`src/rtl/pe_pkg.sv`:
```
// Shared types and sizing helpers for the PE control block.
package pe_pkg;

    typedef enum logic [2:0] {
        S_IDLE  = 3'd0,
        S_CLR   = 3'd1,
        S_ACC   = 3'd2,
        S_STORE = 3'd3,
        S_WRITE = 3'd4,
        S_FILE  = 3'd5,
        S_DONE  = 3'd6
    } pe_state_t;

    localparam int unsigned WIN_SIZE       = 4;
    localparam int unsigned WIN_TAPS       = 16;
    localparam int unsigned BYTES_PER_WORD = 4;
    localparam int unsigned IDX_W          = 8;

    // Number of window positions along one image edge.
    function automatic int unsigned out_dim(input int unsigned img_size, input int unsigned stride);
        return (img_size - WIN_SIZE) / stride + 1;
    endfunction

    function automatic int unsigned num_words(input int unsigned img_size, input int unsigned stride);
        int unsigned wins;
        wins = out_dim(img_size, stride) * out_dim(img_size, stride);
        return (wins + BYTES_PER_WORD - 1) / BYTES_PER_WORD;
    endfunction

endpackage

```
`src/rtl/pe_win_cntr.sv`:
```
// Row/column stride counter for the 4x4 window; produces the top-left pixel index.
module pe_win_cntr
    import pe_pkg::*;
#(
    parameter int unsigned IMG_SIZE = 16,
    parameter int unsigned STRIDE   = 4
) (
    input  logic             clk,
    input  logic             rst,
    input  logic             clr,
    input  logic             adv,
    output logic [IDX_W-1:0] img_buffer_index,
    output logic             last_win,
    output logic             pass_done
);

    localparam logic [IDX_W-1:0] LAST_POS = IDX_W'(IMG_SIZE - WIN_SIZE);
    localparam logic [IDX_W-1:0] STEP     = IDX_W'(STRIDE);
    localparam logic [IDX_W-1:0] IMG_W    = IDX_W'(IMG_SIZE);

    logic [IDX_W-1:0] row_q, row_d;
    logic [IDX_W-1:0] col_q, col_d;
    logic [IDX_W-1:0] index_q, index_d;
    logic             done_q, done_d;

    assign last_win         = (row_q == LAST_POS) && (col_q == LAST_POS);
    assign img_buffer_index = index_q;
    assign pass_done        = done_q;

    // The last window parks the counter and raises pass_done instead of wrapping.
    always_comb begin
        row_d  = row_q;
        col_d  = col_q;
        done_d = done_q;
        if (clr) begin
            row_d  = '0;
            col_d  = '0;
            done_d = 1'b0;
        end else if (adv) begin
            if (last_win) begin
                done_d = 1'b1;
            end else if (col_q == LAST_POS) begin
                col_d = '0;
                row_d = row_q + STEP;
            end else begin
                col_d = col_q + STEP;
            end
        end
        index_d = row_d * IMG_W + col_d;
    end

    always_ff @(posedge clk or negedge rst) begin
        if (!rst) begin
            row_q   <= '0;
            col_q   <= '0;
            index_q <= '0;
            done_q  <= 1'b0;
        end else begin
            row_q   <= row_d;
            col_q   <= col_d;
            index_q <= index_d;
            done_q  <= done_d;
        end
    end

endmodule

```
`src/rtl/pe_ctrl.sv`:
```
// Control FSM for one PE datapath: window walk, accumulate, byte packing, word writes, file dump.
// Optional stall input enabled by defining PE_CTRL_HOLD_EN.
module pe_ctrl
    import pe_pkg::*;
#(
    parameter int unsigned IMG_SIZE     = 16,
    parameter int unsigned STRIDE       = 4,
    parameter int unsigned MAX_MEM_SIZE = 128
) (
    input  logic             clk,
    input  logic             rst,
`ifdef PE_CTRL_HOLD_EN
    input  logic             hold,
`endif
    input  logic             start,
    output logic             busy,
    output logic             done,
    output logic             rst_acc,
    output logic             acc_en,
    output logic [IDX_W-1:0] buffer_cntr,
    output logic [IDX_W-1:0] img_buffer_index,
    output logic             res_buffer_en,
    output logic [IDX_W-1:0] res_index,
    output logic             rst_res_reg,
    output logic             wr_en,
    output logic [IDX_W-1:0] wr_adr,
    output logic             wr_file
);

    localparam int unsigned NUM_WORDS = num_words(IMG_SIZE, STRIDE);
    localparam logic [IDX_W-1:0] LAST_TAP  = IDX_W'(WIN_TAPS - 1);
    localparam logic [IDX_W-1:0] LAST_LANE = IDX_W'(BYTES_PER_WORD - 1);

    if ((IMG_SIZE - WIN_SIZE) % STRIDE != 0) begin : g_bad_stride
        $error("pe_ctrl: window does not tile the image with this STRIDE");
    end
    if (IMG_SIZE * IMG_SIZE > 256) begin : g_bad_img
        $error("pe_ctrl: image too large for an 8-bit pixel index");
    end
    if (NUM_WORDS > MAX_MEM_SIZE) begin : g_bad_mem
        $error("pe_ctrl: result words exceed MAX_MEM_SIZE");
    end

    pe_state_t        state_q, state_d;
    logic [IDX_W-1:0] buf_q, buf_d;
    logic [IDX_W-1:0] res_idx_q, res_idx_d;
    logic [IDX_W-1:0] wr_adr_q, wr_adr_d;
    logic             busy_q, busy_d;
    logic             done_q, done_d;
    logic             rst_acc_q, rst_acc_d;
    logic             acc_en_q, acc_en_d;
    logic             res_buffer_en_q, res_buffer_en_d;
    logic             rst_res_reg_q, rst_res_reg_d;
    logic             wr_en_q, wr_en_d;
    logic             wr_file_q, wr_file_d;
    logic             hold_c;
    logic             win_clr_c, win_adv_c;
    logic             last_win_c, pass_done_c;

`ifdef PE_CTRL_HOLD_EN
    assign hold_c = hold;
`else
    assign hold_c = 1'b0;
`endif

    pe_win_cntr #(
        .IMG_SIZE (IMG_SIZE),
        .STRIDE   (STRIDE)
    ) u_win (
        .clk              (clk),
        .rst              (rst),
        .clr              (win_clr_c),
        .adv              (win_adv_c),
        .img_buffer_index (img_buffer_index),
        .last_win         (last_win_c),
        .pass_done        (pass_done_c)
    );

    // Next state and counters; hold freezes everything at its current value.
    always_comb begin
        state_d   = state_q;
        buf_d     = buf_q;
        res_idx_d = res_idx_q;
        wr_adr_d  = wr_adr_q;
        win_clr_c = 1'b0;
        win_adv_c = 1'b0;
        if (!hold_c) begin
            unique case (state_q)
                S_IDLE: begin
                    win_clr_c = 1'b1;
                    res_idx_d = '0;
                    wr_adr_d  = '0;
                    if (start) state_d = S_CLR;
                end
                S_CLR:   state_d = S_ACC;
                S_ACC: begin
                    if (buf_q == LAST_TAP) state_d = S_STORE;
                end
                S_STORE: begin
                    win_adv_c = 1'b1;
                    res_idx_d = (res_idx_q == LAST_LANE) ? '0 : res_idx_q + 1'b1;
                    state_d   = (res_idx_q == LAST_LANE || last_win_c) ? S_WRITE : S_CLR;
                end
                S_WRITE: begin
                    wr_adr_d  = wr_adr_q + 1'b1;
                    res_idx_d = '0;
                    state_d   = pass_done_c ? S_FILE : S_CLR;
                end
                S_FILE:  state_d = S_DONE;
                S_DONE:  state_d = S_IDLE;
                default: state_d = S_IDLE;
            endcase
            buf_d = (state_q == S_ACC && state_d == S_ACC) ? buf_q + 1'b1 : '0;
        end
    end

    // Outputs are decoded from the next state so the registers line up with state_q.
    always_comb begin
        busy_d          = !(state_d inside {S_IDLE, S_DONE});
        done_d          = (state_d == S_DONE);
        rst_acc_d       = (state_d == S_CLR);
        acc_en_d        = (state_d == S_ACC);
        res_buffer_en_d = (state_d == S_STORE);
        rst_res_reg_d   = (state_d == S_CLR) && (res_idx_d == '0);
        wr_en_d         = (state_d == S_WRITE);
        wr_file_d       = (state_d == S_FILE);
    end

    always_ff @(posedge clk or negedge rst) begin
        if (!rst) begin
            state_q         <= S_IDLE;
            buf_q           <= '0;
            res_idx_q       <= '0;
            wr_adr_q        <= '0;
            busy_q          <= 1'b0;
            done_q          <= 1'b0;
            rst_acc_q       <= 1'b0;
            acc_en_q        <= 1'b0;
            res_buffer_en_q <= 1'b0;
            rst_res_reg_q   <= 1'b0;
            wr_en_q         <= 1'b0;
            wr_file_q       <= 1'b0;
        end else begin
            state_q         <= state_d;
            buf_q           <= buf_d;
            res_idx_q       <= res_idx_d;
            wr_adr_q        <= wr_adr_d;
            busy_q          <= busy_d;
            done_q          <= done_d;
            rst_acc_q       <= rst_acc_d;
            acc_en_q        <= acc_en_d;
            res_buffer_en_q <= res_buffer_en_d;
            rst_res_reg_q   <= rst_res_reg_d;
            wr_en_q         <= wr_en_d;
            wr_file_q       <= wr_file_d;
        end
    end

    // Strobes are masked while stalled so no tap or write is issued twice.
    assign busy          = busy_q;
    assign done          = done_q & ~hold_c;
    assign rst_acc       = rst_acc_q & ~hold_c;
    assign acc_en        = acc_en_q & ~hold_c;
    assign res_buffer_en = res_buffer_en_q & ~hold_c;
    assign rst_res_reg   = rst_res_reg_q & ~hold_c;
    assign wr_en         = wr_en_q & ~hold_c;
    assign wr_file       = wr_file_q & ~hold_c;
    assign buffer_cntr   = buf_q;
    assign res_index     = res_idx_q;
    assign wr_adr        = wr_adr_q;

endmodule

```
`config.mk`:
```
export PLATFORM = asap7
export DESIGN_NAME = pe_ctrl
export DESIGN_NICKNAME = d
export VERILOG_FILES = /design/src/rtl/pe_pkg.sv /design/src/rtl/pe_win_cntr.sv /design/src/rtl/pe_ctrl.sv
export SDC_FILE = /design/constraint.sdc
export NUM_CORES = 1
export LEC_CHECK = 0
export ABC_CLOCK_PERIOD_IN_PS = 580
export BUFFER_PORTS_ARGS = -buffer_cell BUFx2_ASAP7_75t_R
export CORE_ASPECT_RATIO = 1.5
export CORE_MARGIN = 2
export CORE_UTILIZATION = 60
export CORNER = TC
export CTS_BUF_LIST = BUFx2_ASAP7_75t_R BUFx4_ASAP7_75t_R BUFx8_ASAP7_75t_R
export DETAILED_ROUTE_END_ITERATION = 8
export GPL_ROUTABILITY_DRIVEN = 0
export HOLD_SLACK_MARGIN = 15.0
export MAX_ROUTING_LAYER = M5
export PLACE_DENSITY = 0.84
export SYNTH_ARGS = -nofsm -noshare
export SYNTH_HDL_FRONTEND = slang
export SYNTH_HIERARCHICAL = 1
export SYNTH_MINIMUM_KEEP_SIZE = 0
export SYNTH_SLANG_ARGS = --single-unit
```
`constraint.sdc`:
```
# times in ps, capacitances in fF
create_clock -name clk -period 580 [get_ports clk]
set_clock_uncertainty 5 [all_clocks]
set_input_delay 58 -clock clk [delete_from_list [all_inputs] [get_ports clk]]
set_output_delay 58 -clock clk [all_outputs]
set_load 10 [all_outputs]
```
==> flow_summary.json, run 1 <==
{
  "status": "complete, no violations",
  "cp-end-kind": "flop",
  "wl_per_cell_um": 1.693,
  "clk_latency_ps": 60,
  "dieArea_um2": 159.1,
  "worst_hold_path_type": "input pin to async pin",
  "multi_input_area_um2": 18.82,
  "coreArea_um2": 70.92,
  "async_flop_share_pct": 100.0,
  "path_cells": "INVx3, OR3x2, INVx3, INVx4, OR3x2, OR3x1, XNOR2x2, AND2x2, FAx1, OR3x1, AO21x1, OA211x2, XOR2x1",
  "critPathTopFamily": "simple AND/OR/NAND/NOR gates",
  "power_density_nw_per_um2": 5315,
  "ys_types": 39,
  "path_buf_inv": 3,
  "p_int_w": 0.0001300,
  "portBuffers": 40,
  "maxSlewHeadroom_pct": 22.85,
  "start_kind": "flop",
  "first_pass_iters": 4,
  "worst-setup-path-type": "flop to flop",
  "leakagePower_nw": 37.08,
  "drc": 0,
  "grt_max_degree": 55,
  "grt_pass1_vias": 2781,
  "path_max_fanout": 14,
  "tightestPinTransition_ps": 246.9,
  "yosysTopAreaCell": "DFFASRHQNx1",
  "design_area_um2": 50.59,
  "yosysSeqAreaShare_pct": 46.58,
  "grt_overflow": 0,
  "start_util_pct": 61.97,
  "period_needed_ps": 511.1,
  "grt_util_all_layers_pct": 8.012,
  "grt_pass1_wl_mm": 1.300,
  "tritoncts": "done",
  "synthFlopType": "DFFASRHQNx1",
  "place_area_um2": 50.01,
  "clk_pin_slew_ps": 44,
  "holdBufCountCts": 0,
  "netlist_area_um2": 43.94,
  "cts_resized": 0,
  "ios": 43,
  "p_clk_share_pct": 17.2,
  "ant_nets": 0,
  "fmax_mhz": 1956,
  "routed_via_density": 6.209,
  "drt_iter0_markers": 112,
  "cts-buffers-inserted": 5,
  "die_w_um": 10.99,
  "area_growth_syn_to_layout_pct": 15.13,
  "layout-drive-gt1-share_pct": 27.54,
  "die_h_um": 14.48,
  "p_seq_share_pct": 35.4,
  "vias": 2974,
  "synth.area.top_cells": "DFFASRHQNx1 47%, INVx1 6.5%, AND3x1 4.8%",
  "syn_inst": 317,
  "period_share_pct": 88.13,
  "maxCapViolCount": 0,
  "num_rows": 38,
  "rsz0062_at_grt": "false",
  "power_w": 0.0002689,
  "cp.required_ps": 620,
  "cts.sinks": 54,
  "holdWs_ps": 25.75,
  "critical-path-max-stage-delay_ps": 85,
  "clockBufferDepth": 2,
  "combinationalPowerShare_pct": 47.3,
  "p_sw_w": 0.0001389,
  "cp_data_arrival_time_ps": 551,
  "final.setup.tns_ps": 0,
  "nNetsFinal": 406,
  "antenna_cells": 0,
  "dp_hpwl_um": 645,
  "seqCellArea_um2": 20.47,
  "setup_viol": 0,
  "clockRootBuffer": "BUFx2",
  "syn_area_per_cell_um2": 0.1386,
  "ir_drop_uv": 1277,
  "timing_hold_violations_final": 0,
  "synth_seq_cells": 54,
  "yosysWarnings": 33,
  "drt_wl_total_um": 811,
  "fillers": 390,
  "cts_setup_buffers": 0,
  "switching_share_pct": 51.64,
  "slew_violations": 0,
  "yosysTopAreaCellShare_pct": 46.58,
  "htree_levels": 2,
  "cp_slowest_cell": "DFFASRHQNx1"
}
-- flip-flops by register name (all words and copies together) (netlist names), 3 cells and up --
name,cells
buffer_cntr,8
res_index,8
state_q,3
u_win/col_q,4
u_win/img_buffer_index,6
u_win/row_q,8
wr_adr,8
-- through the flow --
step	std cells	setup slack (ps)	utilization [%]
detailed placement	471	75.47	70.52
finish	479	68.87	71.34
floorplan	370	120.6	-
global placement	471	82.63	70.52
CTS	479	73.97	71.34
global route	479	56.84	71.34
-- cell usage in the layout (no fill, tap or decap) --
cell and n:
OR3x1 18, TIEHIx1 54, OR5x1 4, XNOR2x2 8, AO32x1 2, NOR2x1 8, AO31x2 2, AO21x1 11
BUFx2 47, AOI21x1 3, OR4x1 13, AND2x2 12, NOR3x1 4, OAI21x1 7, OA33x2 2, OA31x2 2
INVx2 1, XOR2x2 2, AND3x4 2, OR4x2 1, INVx1 65, OA211x2 12, DFFASRHQNx1 54, AND3x1 24
OR3x2 2, INVx3 3, INVx4 1, AND4x2 2, FAx1 1, NAND2x1 15, XOR2x1 1, AND4x1 5
AND5x1 1, OA21x2 5, OR2x2 7, TIELOx1 2
-- path summary, 6_finish.rpt --
path / start / to / slack [ps] / cells after the start
max: state_q[2]$_DFF_PN0_ / u_win/img_buffer_index[7]$_DFF_PN0_ / 69 / 13
min: rst / res_index[7]$_DFF_PN0_ / 26 / 1
max reg2reg: state_q[2]$_DFF_PN0_ / u_win/img_buffer_index[7]$_DFF_PN0_ / 69 / 13
min reg2reg: wr_adr[6]$_DFFE_PN0P_ / wr_adr[6]$_DFFE_PN0P_ / 53 / 1
max in group asynchronous: rst / u_win/col_q[7]$_DFF_PN0_ / 485 / 1
min in group clk: start / acc_en_q$_DFF_PN0_ / 48 / 4
-- routing by layer --
layer	GRT usage, %	vias up	routed length (um)	share of wire, %
M7	-	-	0	0
M6	-	0	0	0
M5	1.702	0	23	2.8
M4	1.698	29	55	6.8
M3	14.80	159	469	58
M2	11.19	1633	264	33
M1	-	1153	-	-
-- final cells by class --
| type | instances | share of cell area [%] |
|---|---|---|
| multi-input combinational | 176 | 37.20 |
| inverter | 69 | 6.196 |
| clock buffer | 7 | 1.009 |
| clock inverter | 1 | 0.1441 |
| tie | 56 | 4.841 |
| sequential | 54 | 40.46 |
| tap | 76 | 4.380 |
| timing repair buffer | 40 | 5.764 |
-- power groups by stage --
stage	registers, W	clock network (W)	logic, W
global placement	0.0000977	0	0.000126
finish	0.0000953	0.0000463	0.000127
CTS	0.0000952	0.0000467	0.000127
detailed placement	0.0000980	0	0.000127
floorplan	0.0000884	0	0.000130
global route	0.0000961	0.0000501	0.000132
-- cells by family (layout without fill, tap and decap cells) --
group | Yosys count | count (layout) | share of synthesized area [%]
compound gates | 46 | 46 | 12.44
buf+inv | 84 | 117 | 10.29
fa+ha+maj | 1 | 1 | 0.4645
xor+xnor | 11 | 11 | 4.048
simple gates | 118 | 118 | 25.88
flops | 54 | 54 | 46.58
other cells | 3 | 56 | 0.2986
-- Yosys cell counts, types with 7 or more instances --
cell,count
OAI21x1,7
AND3x1,24
OA211x2,12
OR2x2,7
NOR2x1,8
NAND2x1,15
BUFx2,7
OR3x1,18
DFFASRHQNx1,54
OR4x1,13
INVx1,65
XNOR2x2,8
AO21x1,11
AND2x2,12
Note: power is estimated with default switching activity, not from simulation.
==> run 2, diff against run 1 <==
==> constraint.sdc (replaced) <==
# times in ps, capacitances in fF
create_clock -name clk -period 580 [get_ports clk]
set_clock_uncertainty 5 [all_clocks]
set_input_delay 29 -clock clk [delete_from_list [all_inputs] [get_ports clk]]
set_output_delay 29 -clock clk [all_outputs]
set_load 10 [all_outputs]
==> run 2 against run 1 <==
  * Final area up 0.29%
  * Critical endpoint unchanged
  * Non-clock buffer count up 2
  * Largest power group unchanged
  * Critical path depth unchanged
==> flow_summary.json, run 2 (synthesis results as in run 1) <==
{
  "fillers": 395,
  "grt_max_degree": 55,
  "antenna_cells": 0,
  "power_density_nw_per_um2": 5299,
  "finalNonFillerCells": 481,
  "num_rows": 38,
  "die_w_um": 10.99,
  "portBuffers": 40,
  "path_max_fanout": 14,
  "grt_overflow": 0,
  "worst_hold_path_type": "input pin to async pin",
  "dieArea_um2": 159.1,
  "final.setup.tns_ps": 0,
  "cts-buffers-inserted": 5,
  "cp-end-kind": "flop",
  "power_w": 0.0002689,
  "rrSetupSlack_ps": 71,
  "status": "complete, no violations",
  "fin_util_pct": 71.55,
  "m4_length_um": 53,
  "cts.sinks": 54,
  "holdWs_ps": 12.55,
  "period_needed_ps": 508.7,
  "tritoncts": "done",
  "ant_nets": 0,
  "worst-setup-path-type": "flop to flop",
  "wl_m2_um": 263,
  "first_pass_iters": 3,
  "maxCapViolCount": 0,
  "tightestPinTransition_ps": 249.0,
  "clk_latency_ps": 60,
  "grt_util_all_layers_pct": 8.017,
  "maxSlewHeadroom_pct": 22.17,
  "cts_resized": 0,
  "drc": 0,
  "dp_hpwl_um": 645,
  "final_cell_mix": "65 x INVx1, 54 x DFFASRHQNx1, 54 x TIEHIx1",
  "start_kind": "flop",
  "grt_pass1_vias": 2788,
  "area_growth_syn_to_layout_pct": 15.46,
  "drt_wl_total_um": 806,
  "wl_per_cell_um": 1.676,
  "cp.required_ps": 621,
  "final_common_cell": "INVx1",
  "cp_data_arrival_time_ps": 549,
  "period_share_pct": 87.70,
  "ios": 43,
  "layout-drive-gt1-share_pct": 27.90,
  "slew_violations": 0,
  "cts_setup_buffers": 0,
  "htree_levels": 2,
  "clockBufferDepth": 2,
  "setup_viol": 0,
  "ir_drop_uv": 1276,
  "timing_hold_violations_final": 0,
  "start_util_pct": 61.97,
  "vias": 2979,
  "wl_m3_um": 465,
  "holdBufCountCts": 1,
  "die_h_um": 14.48,
  "coreArea_um2": 70.92,
  "drt_iter0_markers": 87,
  "rsz0062_at_grt": "false",
  "routed_via_density": 6.193,
  "dp_cells": 471,
  "fmax_mhz": 1966,
  "clk_pin_slew_ps": 44,
  "grt_pass1_wl_mm": 1.302,
  "nNetsFinal": 408,
  "leakagePower_nw": 37.22,
  "clockRootBuffer": "BUFx2"
}
-- run 2: cell types whose count changed in the layout (fill, tap and decap cells not counted), sizes merged --
cell  change
BUF       +2
-- run 2: path summary, 6_finish.rpt --
check                                            from                             endpoint  cells past startpoint
worst min-delay path                              rst               res_index[7]$_DFF_PN0_                      2
max in group asynchronous                         rst             u_win/row_q[1]$_DFF_PN0_                      2
min in group clk                                start                   acc_en_q$_DFF_PN0_                      5
worst max register to register   state_q[2]$_DFF_PN0_  u_win/img_buffer_index[7]$_DFF_PN0_                     13
worst min register to register  wr_adr[6]$_DFFE_PN0P_                wr_adr[6]$_DFFE_PN0P_                      1
worst max-delay path             state_q[2]$_DFF_PN0_  u_win/img_buffer_index[7]$_DFF_PN0_                     13
-- run 2: worst max-delay path, cell delays in order (launching register included) --
cell,delay (ps)
DFFASRHQNx1,85
INVx3,25
OR3x2,60
INVx3,37
INVx4,17
OR3x2,46
OR3x1,33
XNOR2x2,29
AND2x2,24
FAx1,26
OR3x1,35
AO21x1,22
OA211x2,37
XOR2x1,12
-- run 2: per-stage QoR --
| stage | worst slack [ps] | area [um2] |
|---|---|---|
| after floorplan | 120.6 | 46.26 |
| after global placement | 82.63 | 50.01 |
| after detailed placement | 75.47 | 50.01 |
| after CTS | 73.97 | 50.67 |
| after global routing | 56.84 | 50.74 |
| final | 71.35 | 50.74 |
-- run 2: cell type report --
type	count	area (um2)	area share [%]
Clock buffer	7	0.5103	1.006
Clock inverter	1	0.07290	0.1437
Inverter	69	3.135	6.178
Multi-Input combinational cell	176	18.82	37.10
Sequential cell	54	20.47	40.34
Tap cell	76	2.216	4.368
Tie cell	56	2.449	4.828
Timing Repair Buffer	42	3.062	6.034
-- run 2: where the power goes --
part	internal [W]	switching [W]	leakage [nW]
registers	0.0000808	0.0000145	7.78
logic	0.0000365	0.0000909	28.9
clock network	0.0000129	0.0000333	0.554
-- run 2: routing by layer --
metal | track usage (%) | share of wire [%] | vias up
M7 | - | 0 | -
M6 | - | 0 | 0
M5 | 1.702 | 2.9 | 0
M4 | 1.698 | 6.6 | 32
M3 | 14.82 | 58 | 161
M2 | 11.19 | 33 | 1629
M1 | - | - | 1157
